==> src/rtl/bound_flasher_gen_if.sv <==
// Control/config inputs and LED/status outputs of bound_flasher_gen, grouped
// so the sequencer drops in with a single bus port besides clk/reset.
interface bound_flasher_gen_if #(
    parameter int N_LED   = 16,
    parameter int N_PHASE = 6,
    parameter int CW      = $clog2(N_LED + 1),
    parameter int PW      = $clog2(N_PHASE)
) ();
    logic              flick;
    logic              hold;
    logic              loop_en;
    logic              cfg_we;
    logic [PW:0]       cfg_addr;
    logic [CW-1:0]     cfg_wdata;
    logic [N_LED-1:0]  led;
    logic [1:0]        state;
    logic [PW-1:0]     phase;
    logic [CW-1:0]     count;
    logic              done;

    modport master (
        output flick, hold, loop_en, cfg_we, cfg_addr, cfg_wdata,
        input  led, state, phase, count, done
    );

    modport slave (
        input  flick, hold, loop_en, cfg_we, cfg_addr, cfg_wdata,
        output led, state, phase, count, done
    );
endinterface

==> src/rtl/bound_flasher_gen.sv <==
// Programmable bound flasher: thermometer LED bar sequenced through up/down
// phases with run-time bounds, kick-back on flick, loop mode and hold.
module bound_flasher_gen #(
    parameter int                    N_LED      = 16,
    parameter int                    N_PHASE    = 6,
    parameter int                    CW         = $clog2(N_LED + 1),
    parameter int                    PW         = $clog2(N_PHASE),
    parameter logic [N_PHASE*CW-1:0] BOUND_INIT = {5'd0, 5'd6, 5'd0, 5'd11, 5'd6, 5'd16},
    parameter int                    KICK0_INIT = 0,
    parameter int                    KICK1_INIT = 6
) (
    input logic                clk,
    input logic                reset,
    bound_flasher_gen_if.slave bus
);
    typedef enum logic [1:0] {
        ST_IDLE = 2'b00,
        ST_UP   = 2'b01,
        ST_DOWN = 2'b10
    } state_t;

    localparam logic [PW-1:0] LAST    = PW'(N_PHASE - 1);
    localparam logic [CW-1:0] CNT_MAX = CW'(N_LED);

    state_t          r_state;
    logic [PW-1:0]   r_phase;
    logic [CW-1:0]   r_count;
    logic            r_done;
    logic [CW-1:0]   r_bound [N_PHASE];
    logic [CW-1:0]   r_kick0;
    logic [CW-1:0]   r_kick1;

    logic [CW-1:0]   w_bound;
    logic [CW-1:0]   w_wdata;
    logic            w_step_up;
    logic            w_step_dn;
    logic            w_kick;
    logic [N_LED-1:0] w_led;

    assign w_bound   = r_bound[r_phase];
    assign w_wdata   = (bus.cfg_wdata > CNT_MAX) ? CNT_MAX : bus.cfg_wdata;
    assign w_step_up = (r_state == ST_UP)   && (r_count < w_bound);
    assign w_step_dn = (r_state == ST_DOWN) && (r_count > w_bound);
    assign w_kick    = (r_state == ST_DOWN) && (r_phase != LAST) && bus.flick &&
                       ((r_count == r_kick0) || (r_count == r_kick1));

    // Table writes ignore hold so the bar can be reprogrammed while frozen.
    always_ff @(posedge clk or negedge reset) begin
        if (!reset) begin
            for (int unsigned i = 0; i < N_PHASE; i++)
                r_bound[i] <= BOUND_INIT[i*CW +: CW];
            r_kick0 <= CW'(KICK0_INIT);
            r_kick1 <= CW'(KICK1_INIT);
        end else if (bus.cfg_we) begin
            if (bus.cfg_addr < (PW+1)'(N_PHASE))
                r_bound[bus.cfg_addr[PW-1:0]] <= w_wdata;
            else if (bus.cfg_addr == (PW+1)'(N_PHASE))
                r_kick0 <= w_wdata;
            else if (bus.cfg_addr == (PW+1)'(N_PHASE + 1))
                r_kick1 <= w_wdata;
        end
    end

    always_ff @(posedge clk or negedge reset) begin
        if (!reset) begin
            r_state <= ST_IDLE;
            r_phase <= '0;
            r_count <= '0;
            r_done  <= 1'b0;
        end else if (bus.hold) begin
            r_done <= 1'b0;
        end else begin
            r_done <= 1'b0;
            if (r_state == ST_IDLE) begin
                r_count <= '0;
                if (bus.flick) begin
                    r_state <= ST_UP;
                    r_phase <= '0;
                    r_count <= CW'(1);
                end
            end else if (w_kick) begin
                r_state <= ST_UP;
                r_phase <= r_phase - PW'(1);
                r_count <= r_count + CW'(1);
            end else if (w_step_up) begin
                r_count <= r_count + CW'(1);
            end else if (w_step_dn) begin
                r_count <= r_count - CW'(1);
            end else if (r_phase == LAST) begin
                // Dwell at the final bound: wrap or finish, pulsing done.
                r_done  <= 1'b1;
                r_phase <= '0;
                if (bus.loop_en) begin
                    r_state <= ST_UP;
                end else begin
                    r_state <= ST_IDLE;
                    r_count <= '0;
                end
            end else begin
                r_phase <= r_phase + PW'(1);
                r_state <= r_phase[0] ? ST_UP : ST_DOWN;
            end
        end
    end

    always_comb begin
        w_led = '0;
        for (int unsigned i = 0; i < N_LED; i++)
            w_led[i] = (CW'(i) < r_count);
    end

    assign bus.led   = w_led;
    assign bus.state = r_state;
    assign bus.phase = r_phase;
    assign bus.count = r_count;
    assign bus.done  = r_done;
endmodule

==> src/flat_wrapper.sv <==
// flat-port wrapper written by rule: the top's interface ports become plain ports
module bound_flasher_gen_flat 
#(
    parameter int                    N_LED      = 16,
    parameter int                    N_PHASE    = 6,
    parameter int                    CW         = $clog2(N_LED + 1),
    parameter int                    PW         = $clog2(N_PHASE),
    parameter logic [N_PHASE*CW-1:0] BOUND_INIT = {5'd0, 5'd6, 5'd0, 5'd11, 5'd6, 5'd16},
    parameter int                    KICK0_INIT = 0,
    parameter int                    KICK1_INIT = 6
)
  (clk, reset, bus_flick, bus_hold, bus_loop_en, bus_cfg_we, bus_cfg_addr, bus_cfg_wdata, bus_led, bus_state, bus_phase, bus_count, bus_done);
  bound_flasher_gen_if #(.N_LED(N_LED), .N_PHASE(N_PHASE), .CW(CW), .PW(PW)) bus_i ();
  input logic clk;
  input logic reset;
  input wire logic [$bits(bus_i.flick)-1:0] bus_flick;
  input wire logic [$bits(bus_i.hold)-1:0] bus_hold;
  input wire logic [$bits(bus_i.loop_en)-1:0] bus_loop_en;
  input wire logic [$bits(bus_i.cfg_we)-1:0] bus_cfg_we;
  input wire logic [$bits(bus_i.cfg_addr)-1:0] bus_cfg_addr;
  input wire logic [$bits(bus_i.cfg_wdata)-1:0] bus_cfg_wdata;
  output wire logic [$bits(bus_i.led)-1:0] bus_led;
  output wire logic [$bits(bus_i.state)-1:0] bus_state;
  output wire logic [$bits(bus_i.phase)-1:0] bus_phase;
  output wire logic [$bits(bus_i.count)-1:0] bus_count;
  output wire logic [$bits(bus_i.done)-1:0] bus_done;
  assign bus_i.flick = bus_flick;
  assign bus_i.hold = bus_hold;
  assign bus_i.loop_en = bus_loop_en;
  assign bus_i.cfg_we = bus_cfg_we;
  assign bus_i.cfg_addr = bus_cfg_addr;
  assign bus_i.cfg_wdata = bus_cfg_wdata;
  assign bus_led = bus_i.led;
  assign bus_state = bus_i.state;
  assign bus_phase = bus_i.phase;
  assign bus_count = bus_i.count;
  assign bus_done = bus_i.done;
  bound_flasher_gen #(.N_LED(N_LED), .N_PHASE(N_PHASE), .CW(CW), .PW(PW), .BOUND_INIT(BOUND_INIT), .KICK0_INIT(KICK0_INIT), .KICK1_INIT(KICK1_INIT)) u_core (.clk(clk), .reset(reset), .bus(bus_i));
endmodule
==> config.mk <==
export PLATFORM = ihp-sg13g2
export DESIGN_NAME = bound_flasher_gen_flat
export DESIGN_NICKNAME = d
export VERILOG_FILES = /design/src/rtl/bound_flasher_gen_if.sv /design/src/rtl/bound_flasher_gen.sv /design/src/flat_wrapper.sv
export SDC_FILE = /design/constraint.sdc
export NUM_CORES = 1
export LEC_CHECK = 0
export BUFFER_PORTS_ARGS = -buffer_cell sg13g2_buf_4
export CORE_MARGIN = 22
export CORE_UTILIZATION = 27
export CTS_CLUSTER_SIZE = 7
export DETAILED_ROUTE_END_ITERATION = 16
export GPL_ROUTABILITY_DRIVEN = 0
export HOLD_SLACK_MARGIN = 0.06
export PLACE_DENSITY_LB_ADDON = 0.15
export SLEW_MARGIN = 30
export SYNTH_ARGS = -nofsm -noshare
export SYNTH_HDL_FRONTEND = slang
export SYNTH_SLANG_ARGS = --single-unit
==> constraint.sdc <==
create_clock -name clk -period 4.3 [get_ports clk]
set_input_delay 0.86 -clock clk [delete_from_list [all_inputs] [get_ports clk]]
set_output_delay 0.86 -clock clk [all_outputs]
set_load 0.1 [all_outputs]
==> results.py, run 1 <==
metrics = {
    "clock_network": {
        "post_cts_resized": 0,
        "cts_setup_buffers": 0,
        "htreeDepth": 3,
        "worstSkewPairLatency_ns": 0.18,
        "ctsHoldBuffers": 0,
        "clockRootBuffer": "buf_8",
        "clk_pin_slew_ns": 0.04,
        "clock_sinks": 51,
        "cts_buffers": 9,
        "cts_tree": "built",
        "clock_path_buffers": 2,
    },
    "routing": {
        "routed_wl_mm": 12.7,
        "vias": 2752,
        "wl_metal4_um": 145,
        "viasPerCell": 6.65,
        "drtAntennaViolNets": 0,
        "wl_per_cell_um": 30.7,
        "wl_metal3_mm": 5.90,
        "drtIter0Drc": 111,
        "drc": 0,
        "firstDrtPassIters": 4,
        "drt-metal2-wl_mm": 6.66,
    },
    "critical_path": {
        "criticalPathCategory": "reg -> reg",
        "crit_path_end_kind": "flip-flop",
        "worstPathCellList": "buf_1 > buf_1 > mux4_1 > a22oi_1 > xnor2_1 > nand3_1 > o21ai_1 > a221oi_1 > nor4_1 > mux2_1",
        "rr_worst_depth": 10,
        "slowest_delay_ns": 0.30,
        "r2r_setup_slack_ns": 1.81,
        "cpMaxStageDelayCell": "a221oi_1",
        "reg2reg_from": "u_core.bus.phase[0]",
        "cp_max_fo": 8,
        "cp.arrival_ns": 2.55,
        "cpMostUsedCell": "buf_1",
        "r2r-end": "u_core.bus.count[1]",
        "worstPathRequired_ns": 4.36,
        "critPathLaunchType": "flip-flop",
    },
    "timing": {
        "hold_viol_final": 0,
        "rsz0062_at_grt": "false",
        "max_freq_mhz": 402,
        "slew_viol_final": 0,
        "setup_viol": 0,
        "setup_tns_ns": 0,
        "drv_fanout": 0,
        "fin_crit_sh_pct": 57.9,
        "max-slew-margin-rel_pct": 78.3,
        "fin_crit_ns": 2.49,
        "skew_ns": 0.00556,
        "worst_slew_pin_slew_ns": 0.543,
    },
    "logic_synthesis": {
        "synth.distinct_cells": 31,
        "avgSynthCellArea_um2": 16.3,
        "synth_nets": 365,
        "syn_area_um2": 5700,
        "syn_inst": 350,
        "synthTopCellsByArea": "dfrbpq_1 (44%), mux2_1 (11%), a21oi_1 (4.9%), o21ai_1 (4.1%), nor2_1 (3.7%)",
        "yosysWarnings": 1,
        "ys_seq_area_share_pct": 43.8,
        "synth.ff_latch_count": 51,
        "yosys.area.top_type_share_pct": 43.8,
        "synth_area_leader_cell": "dfrbpq_1",
        "synth_top_flop_cell": "dfrbpq_1",
    },
    "layout": {
        "final_cell_area_um2": 6530,
        "fill_cells": 1390,
        "final_nets": 426,
        "drive_gt1_share_pct": 12.3,
        "final_cells": 414,
        "syn_to_final_growth_pct": 14.6,
        "insertedDiodeCount": 0,
        "fin_util_pct": 31.4,
    },
    "worst_hold_path": {
        "hold_depth": 2,
        "min_path_type": "reg -> reg",
        "worstHoldEndpoint": "u_core.r_bound[6]",
        "hold_start": "u_core.r_bound[6]",
    },
    "power": {
        "ir_drop_uv": 3860,
        "power_density_nw_per_um2": 406,
        "leakagePower_nw": 924,
    },
    "grt": {
        "grt_pass1_wl_mm": 19.7,
        "grt_overflow": 0,
        "grt_pass1_vias": 2880,
        "antenna_found_initial": 0,
        "grt_usage_pct": 4.92,
        "grt_max_degree": 9,
    },
    "floorplanning": {
        "tap_cells": 0,
        "initial_utilization_pct": 27.4,
        "die_h_um": 189,
        "core_area_um2": 20800,
        "die_area_um2": 35800,
        "ios": 42,
        "die_x_um": 189,
        "rows": 38,
    },
    "placed_design": {
        "portBuffers": 41,
        "hpwlAfterDp_mm": 9.95,
        "placedCellCount": 400,
        "placed_area_um2": 6290,
    },
    "flow_run": {
        "maxCapViolations": 0,
    },
    "run_status": {
        "status": "complete, no violations",
    },
}
registers in the layout (all words and copies together) (netlist names):
register / count
u_core.r_kick0: 5
u_core.bus.state: 2
u_core.bus.count: 5
u_core.bus.phase: 3
u_core.bus.done: 1
u_core.r_kick1: 5
u_core.r_bound: 30
layout by cell type, fill, tap and decap left out, types with 9 or more instances in the layout:
| master | n |
|---|---|
| a21oi_1 | 31 |
| a221oi_1 | 11 |
| buf_1 | 28 |
| buf_4 | 41 |
| buf_8 | 9 |
| dfrbpq_1 | 51 |
| inv_1 | 19 |
| mux2_1 | 33 |
| nand2_1 | 25 |
| nand2b_1 | 11 |
| nand3_1 | 12 |
| nor2_1 | 29 |
| nor3_1 | 15 |
| o21ai_1 | 26 |
synth_stat cells (2+ instances only):
library cell  instances
nor3_1               15
nand2_1              25
buf_1                12
and2_1                7
or2_1                 8
a221oi_1             11
or3_1                 4
mux4_1                2
nor2b_1               7
xnor2_1               6
nand3_1              12
dfrbpq_1             51
and4_1                3
a21o_1                7
o21ai_1              26
xor2_1                8
buf_2                 4
or4_1                 4
nor4_1                4
a21oi_1              31
nor2_1               29
mux2_1               33
inv_1                14
and3_1                3
nand2b_1             11
nand4_1               4
a22oi_1               5
how the worst max path moves through the flow:
stage / startpoint / endpoint
after floorplan: u_core.bus.count[4] / bus_led[1]
after global placement: u_core.bus.phase[0] / u_core.bus.phase[1]
after detailed placement: u_core.bus.phase[0] / u_core.bus.phase[1]
after CTS: u_core.bus.phase[0] / u_core.bus.count[1]
after global routing: u_core.bus.phase[0] / u_core.bus.phase[1]
final: u_core.bus.phase[0] / u_core.bus.count[1]
worst max-delay path, delay by kind of cell, from the launching register on:
kind,cells,cell delay [ns]
compound gates,3,0.81
xor+xnor,1,0.16
flops,1,0.23
mux,2,0.42
simple gates,2,0.40
buf+inv,2,0.35
power by group:
part / switching [mW] / internal, mW
logic: 1.03 / 0.461
clock network: 0.127 / 0.158
registers: 0.0713 / 0.800
layout make-up:
class | instances | area, um^2 | area share (%)
clock buffer | 9 | 212 | 3.25
clock inverter | 5 | 27.2 | 0.417
inverter | 15 | 83.5 | 1.28
multi-input combinational | 265 | 2910 | 44.6
sequential | 51 | 2500 | 38.3
timing repair buffer | 69 | 798 | 12.2
per-layer routing:
| metal | part of all wire, % | up-vias | GRT usage (%) |
|---|---|---|---|
| Metal1 | - | 1416 | - |
| Metal2 | 52 | 1302 | 12.0 |
| Metal3 | 46 | 34 | 8.08 |
| Metal4 | 1.1 | 0 | 0 |
| Metal5 | 0 | - | 0 |
through the flow:
stage                     hold WS, ns  setup WS, ns  total power, mW
after global placement          0.299          1.92             2.38
after CTS                       0.306          1.84             2.67
after floorplan                 0.280          1.72             2.03
final                           0.308          1.81             2.65
after detailed placement        0.293          1.87             2.37
after global routing            0.316          1.55             2.79
cell families after synthesis:
family | share of synthesized area, %
and+or+nand+nor | 21.3
AOI/OAI and AO/OA | 14.4
DFF | 43.8
muxes | 11.8
buffers and inverters | 5.09
xor gates and xnor gates | 3.56
Power figures use the tool's default switching activity.
==> inputs of run 2 (changes only) <==
==> constraint.sdc (replaced) <==
create_clock -name clk -period 2.1 [get_ports clk]
set_input_delay 0.42 -clock clk [delete_from_list [all_inputs] [get_ports clk]]
set_output_delay 0.42 -clock clk [all_outputs]
set_load 0.1 [all_outputs]
==> results.py, run 2 (same netlist as run 1, synthesis figures left out) <==
metrics = {
    "run_status": {
        "status": "complete, no violations",
    },
    "clock_network": {
        "worstSkewPairLatency_ns": 0.17,
        "cts_buffers": 9,
        "htreeDepth": 3,
        "clk_pin_slew_ns": 0.03,
        "cts_tree": "built",
        "clockRootBuffer": "buf_8",
        "clock_path_buffers": 2,
        "clock_sinks": 51,
    },
    "timing": {
        "fin_crit_sh_pct": 93.5,
        "skew_ns": 0.00425,
        "hold_viol_final": 0,
        "fin_crit_ns": 1.96,
        "slew_viol_final": 0,
        "setup_tns_ns": 0,
        "max_freq_mhz": 510,
        "max-slew-margin-rel_pct": 81.9,
        "setup_viol": 0,
        "drv_fanout": 0,
        "worst_slew_pin_slew_ns": 0.454,
        "fin_ws_ns": 0.138,
    },
    "critical_path": {
        "r2r-end": "u_core.bus.count[3]",
        "worstPathCellList": "nor2b_1 > and2_2 > nand3_1 > nand4_1 > buf_1 > nand4_1 > buf_1 > a21oi_1 > buf_1 > o21ai_1 > a221oi_1 > mux2_1",
        "rr_worst_depth": 12,
        "r2r_setup_slack_ns": 0.14,
        "cp.arrival_ns": 2.01,
        "critPathLaunchType": "flip-flop",
        "criticalPathCategory": "reg -> reg",
        "worstSetupStartpoint": "u_core.bus.phase[2]",
        "cp_max_fo": 8,
        "worstPathRequired_ns": 2.15,
        "path_buf_inv": 3,
        "reg2reg_from": "u_core.bus.phase[2]",
        "path_delay_family": "simple AND/OR/NAND/NOR gates",
        "slowest_delay_ns": 0.22,
        "cpMostUsedCell": "buf_1",
        "crit_path_end_kind": "flip-flop",
        "cpMaxStageDelayCell": "dfrbpq_2",
    },
    "placed_design": {
        "portBuffers": 41,
        "hpwlAfterDp_mm": 10.4,
        "place_ws_ns": 0.0502,
        "placed_area_um2": 6410,
        "placedCellCount": 415,
    },
    "worst_hold_path": {
        "min_path_type": "reg -> reg",
        "hold_start": "u_core.r_bound[18]",
        "hold_depth": 2,
        "worstHoldEndpoint": "u_core.r_bound[18]",
    },
    "routing": {
        "drtAntennaViolNets": 0,
        "drc": 0,
        "routed_wl_mm": 13.1,
        "drt-metal2-wl_mm": 6.75,
        "wl_per_cell_um": 30.1,
        "vias": 2794,
        "wl_metal3_mm": 6.08,
        "drtIter0Drc": 105,
        "routed.top_layer": "Metal4",
        "wl_metal4_um": 219,
        "firstDrtPassIters": 4,
        "viasPerCell": 6.44,
    },
    "floorplanning": {
        "core_area_um2": 20800,
        "die_h_um": 189,
        "die_area_um2": 35800,
        "ios": 42,
        "die_x_um": 189,
        "rows": 38,
        "initial_utilization_pct": 27.4,
        "tap_cells": 0,
    },
    "layout": {
        "insertedDiodeCount": 0,
        "final_cells": 434,
        "drive_gt1_share_pct": 14.7,
        "largest_reg_flops": 30,
        "regMostFlops": "u_core.r_bound",
        "fill_cells": 1385,
        "syn_to_final_growth_pct": 17.8,
        "mostFrequentLayoutCell": "dfrbpq_1",
        "final_nets": 446,
        "final_cell_area_um2": 6710,
        "mostFrequentLayoutCells": "dfrbpq_1 (47), buf_1 (43), buf_4 (41)",
        "fin_util_pct": 32.2,
    },
    "grt": {
        "antenna_found_initial": 0,
        "grt_overflow": 0,
        "grt_pass1_vias": 2964,
        "grt_pass1_wl_mm": 20.5,
        "grt_max_degree": 9,
        "grt_usage_pct": 5.06,
    },
    "power": {
        "ir_drop_uv": 12400,
        "power_density_nw_per_um2": 833,
        "leakagePower_nw": 915,
    },
    "flow_run": {
        "maxCapViolations": 0,
    },
}
[run 2: cell count changes in the layout (fill, tap and decap cells not counted), moves of 4 or more]
cell	delta
buf_1	+15
dfrbpq_2	+4
dfrbpq_1	-4
buf_2	+5
[run 2: area by class of cell]
cell class                      count  area, um^2  share of cell area [%]
Timing Repair Buffer               89         953                    14.2
Clock buffer                        9         212                    3.16
Clock inverter                      5        27.2                   0.405
Sequential cell                    51        2510                    37.3
Inverter                           15        85.3                    1.27
Multi-Input combinational cell    265        2930                    43.6
[run 2: worst max path at each step]
stage,end,slack [ns],cells after the start
2_1_floorplan,u_core.bus.phase[1],-0.01,12
3_3_place_gp,u_core.bus.phase[1],0.05,11
3_5_place_dp,u_core.bus.phase[1],0.05,11
4_1_cts,u_core.bus.phase[1],0.03,11
5_1_grt,u_core.bus.count[3],-0.009,11
6_report,u_core.bus.count[3],0.14,12
[run 2: what timing repair did]
| item | 4_1_cts | 5_1_grt |
|---|---|---|
| endpoints found under the setup margin | 0 | 10 |
| setup buffers | 0 | 5 |
| gates resized for setup | 0 | 5 |
| hold buffers | 0 | 0 |
[run 2: stage by stage]
step	hold WS, ns	power, mW
final	0.308	5.59
after global routing	0.316	5.91
after CTS	0.303	5.58
after detailed placement	0.294	4.99
after global placement	0.294	5.00
after floorplan	0.280	4.15
[run 2: metal layers]
layer	up-vias	global-route usage (%)
Metal1	1455	-
Metal2	1299	12.1
Metal3	40	8.52
Metal4	0	0
Metal5	-	0
[run 2: worst min-delay path, delay by kind of cell (launching register included)]
| family | cells | cell delay, ns |
|---|---|---|
| DFF | 1 | 0.18 |
| AOI/OAI and AO/OA | 1 | 0.03 |
| and+or+nand+nor | 1 | 0.06 |
[run 2: report_power, final]
| group | internal [mW] | total (mW) | switching [mW] |
|---|---|---|---|
| Combinational | 1.05 | 3.21 | 2.16 |
| Sequential | 1.65 | 1.82 | 0.169 |
| Clock | 0.323 | 0.572 | 0.249 |
==> inputs of run 3 (changes only) <==
--- a/config.mk
+++ b/config.mk
@@ -5,6 +5,7 @@
 export SDC_FILE = /design/constraint.sdc
 export NUM_CORES = 1
 export LEC_CHECK = 0
+export ABC_AREA = 1
 export BUFFER_PORTS_ARGS = -buffer_cell sg13g2_buf_4
 export CORE_MARGIN = 22
 export CORE_UTILIZATION = 27
@@ -12,7 +13,7 @@
 export DETAILED_ROUTE_END_ITERATION = 16
 export GPL_ROUTABILITY_DRIVEN = 0
 export HOLD_SLACK_MARGIN = 0.06
-export PLACE_DENSITY_LB_ADDON = 0.15
+export PLACE_DENSITY = 0.44
 export SLEW_MARGIN = 30
 export SYNTH_ARGS = -nofsm -noshare
 export SYNTH_HDL_FRONTEND = slang
==> results.py, run 3 <==
metrics = {
    "run_status": {
        "status": "complete, no violations",
    },
    "routing": {
        "viasPerCell": 5.75,
        "drtIter0Drc": 98,
        "firstDrtPassIters": 4,
        "wl_per_cell_um": 25.5,
        "drc": 0,
        "wl_metal3_mm": 5.98,
        "vias": 2847,
        "routed_wl_mm": 12.6,
        "drt-metal2-wl_mm": 6.58,
        "wl_metal4_um": 83,
        "drtAntennaViolNets": 0,
    },
    "critical_path": {
        "cpMaxStageDelayCell": "dfrbpq_1",
        "criticalPathCategory": "reg -> reg",
        "cp.arrival_ns": 1.87,
        "cp_max_fo": 8,
        "worstPathCellList": "inv_2 > nor2_1 > nand2_1 > nand2_1 > nor2_1 > nor2b_1 > nor2b_2 > xnor2_1 > nand2_2 > nor2_2 > nor2_2 > nand2_2 > nand2_1 > nand2_1 > nand2_1 > nand2_1 > nand2_1 > nor2b_1",
        "path_delay_family": "simple AND/OR/NAND/NOR gates",
        "worstPathRequired_ns": 2.16,
        "worstSetupStartpoint": "u_core.bus.phase[1]",
        "critPathLaunchType": "flip-flop",
        "crit_path_end_kind": "flip-flop",
        "reg2reg_from": "u_core.bus.phase[1]",
        "cpMostUsedCell": "nand2_1",
        "r2r-end": "u_core.bus.count[0]",
        "r2r_setup_slack_ns": 0.28,
        "cp-endpoint": "u_core.bus.count[0]",
        "rr_worst_depth": 18,
        "slowest_delay_ns": 0.28,
        "cp.depth": 18,
        "path_buf_inv": 1,
    },
    "grt": {
        "grt_pass1_wl_mm": 19.9,
        "grt_max_degree": 9,
        "grt_overflow": 0,
        "grt_usage_pct": 4.87,
        "antenna_found_initial": 0,
        "grt_pass1_vias": 3110,
    },
    "logic_synthesis": {
        "synth_area_leader_cell": "dfrbpq_1",
        "synthTopCellsByArea": "dfrbpq_1 (45%), nand2_1 (14%), nor2_1 (8.3%), o21ai_1 (6.0%), a21oi_1 (4.2%)",
        "yosys-top-cells-count": "nand2_1 (106), nor2_1 (64), dfrbpq_1 (51)",
        "syn_inst": 422,
        "synth.ff_latch_count": 51,
        "synth.distinct_cells": 29,
        "ys_seq_area_share_pct": 44.5,
        "avgSynthCellArea_um2": 13.3,
        "yosys.area.top_type_share_pct": 44.5,
        "yosysWarnings": 1,
        "synth_nets": 437,
        "synth_top_flop_cell": "dfrbpq_1",
        "syn_area_um2": 5610,
        "yosysMostFrequentCell": "nand2_1",
    },
    "layout": {
        "final_nets": 507,
        "mostFrequentLayoutCells": "nand2_1 (105), nor2_1 (62), dfrbpq_1 (46)",
        "mostFrequentLayoutCell": "nand2_1",
        "insertedDiodeCount": 0,
        "largest_reg_flops": 30,
        "fin_util_pct": 32.6,
        "regMostFlops": "u_core.r_bound",
        "drive_gt1_share_pct": 16.4,
        "syn_to_final_growth_pct": 16.9,
    },
    "power": {
        "power_density_nw_per_um2": 725,
        "ir_drop_uv": 7880,
        "leakagePower_nw": 872,
    },
    "timing": {
        "drv_fanout": 0,
        "skew_ns": 0.00393,
        "setup_tns_ns": 0,
        "rsz0062_at_grt": "false",
        "worst_slew_pin_slew_ns": 0.513,
        "fin_crit_ns": 1.82,
        "hold_viol_final": 0,
        "setup_viol": 0,
        "fin_crit_sh_pct": 86.6,
        "max_freq_mhz": 550,
        "max-slew-margin-rel_pct": 79.5,
        "slew_viol_final": 0,
    },
    "clock_network": {
        "htreeDepth": 3,
        "clock_path_buffers": 2,
        "clk_pin_slew_ns": 0.03,
        "clockRootBuffer": "buf_8",
        "cts_buffers": 9,
        "worstSkewPairLatency_ns": 0.18,
        "clock_sinks": 51,
        "ctsHoldBuffers": 0,
        "cts_tree": "built",
    },
    "floorplanning": {
        "rows": 37,
        "tap_cells": 0,
        "die_h_um": 188,
        "die_area_um2": 35400,
        "initial_utilization_pct": 27.9,
        "ios": 42,
        "die_x_um": 188,
        "core_area_um2": 20100,
    },
    "worst_hold_path": {
        "min_path_type": "reg -> reg",
    },
    "placed_design": {
        "portBuffers": 41,
        "hpwlAfterDp_mm": 10.2,
    },
    "flow_run": {
        "maxCapViolations": 0,
    },
}
## run 3: through the flow
step                      power (mW)  hold slack [ns]  cells  setup WS (ns)  instance area [um^2]
after CTS                       4.80            0.292    493          0.153                  6540
after global placement          4.21            0.279    479          0.192                  6300
after detailed placement        4.21            0.281    479          0.193                  6300
after global routing            5.06            0.307    495         0.0167                  6560
after floorplan                 3.58            0.266    422         0.0490                  5620
final                           4.76            0.288    495          0.282                  6560
## run 3: worst min path at each step
stage,from,to,slack (ns),cells past startpoint
floorplan,u_core.r_bound[25],u_core.r_bound[25],0.27,2
global placement,u_core.r_bound[5],u_core.r_bound[5],0.28,2
detailed placement,u_core.r_bound[5],u_core.r_bound[5],0.28,2
CTS,u_core.r_bound[5],u_core.r_bound[5],0.29,2
global route,u_core.r_bound[9],u_core.r_bound[9],0.31,2
finish,u_core.r_bound[5],u_core.r_bound[5],0.29,2
## run 3: cell families (layout without fill, tap and decap cells)
group,count (synthesis),count (layout),share of synthesized area [%]
AO/OA/AOI/OAI,71,71,12.0
XOR/XNOR,9,9,2.33
buffers and inverters,44,117,5.40
flip-flops,51,51,44.5
multiplexers,2,2,0.647
AND/OR/NAND/NOR,245,245,35.1
## run 3: cell type report
cell class,count,area [um^2]
Clock buffer,9,212
Clock inverter,5,27.2
Fill cell,1393,13600
Inverter,31,174
Multi-Input combinational cell,327,2820
Sequential cell,51,2510
Timing Repair Buffer,72,820
## run 3: routing by layer
metal / track usage, % / vias up / share of wire, %
Metal1: - / 1545 / -
Metal2: 11.2 / 1281 / 52
Metal3: 8.56 / 21 / 47
Metal4: 0 / 0 / 0.66
Metal5: 0 / - / 0
## run 3: timing repair
item | CTS | global route
gates resized for setup | 0 | 3
setup buffers | 0 | 2
endpoints found under the setup margin | 0 | 5
## run 3: worst register-to-register path, stage by stage (launching register included)
cell	delay (ns)
dfrbpq_1	0.28
inv_2	0.10
nor2_1	0.14
nand2_1	0.07
nand2_1	0.05
nor2_1	0.04
nor2b_1	0.11
nor2b_2	0.08
xnor2_1	0.11
nand2_2	0.05
nor2_2	0.04
nor2_2	0.07
nand2_2	0.06
nand2_1	0.04
nand2_1	0.11
nand2_1	0.07
nand2_1	0.12
nand2_1	0.06
nor2b_1	0.09
## run 3: report_power, final
part / switching [mW] / total, mW / internal [mW]
clock: 0.258 / 0.581 / 0.323
sequential: 0.141 / 1.77 / 1.62
combinational: 1.70 / 2.41 / 0.715
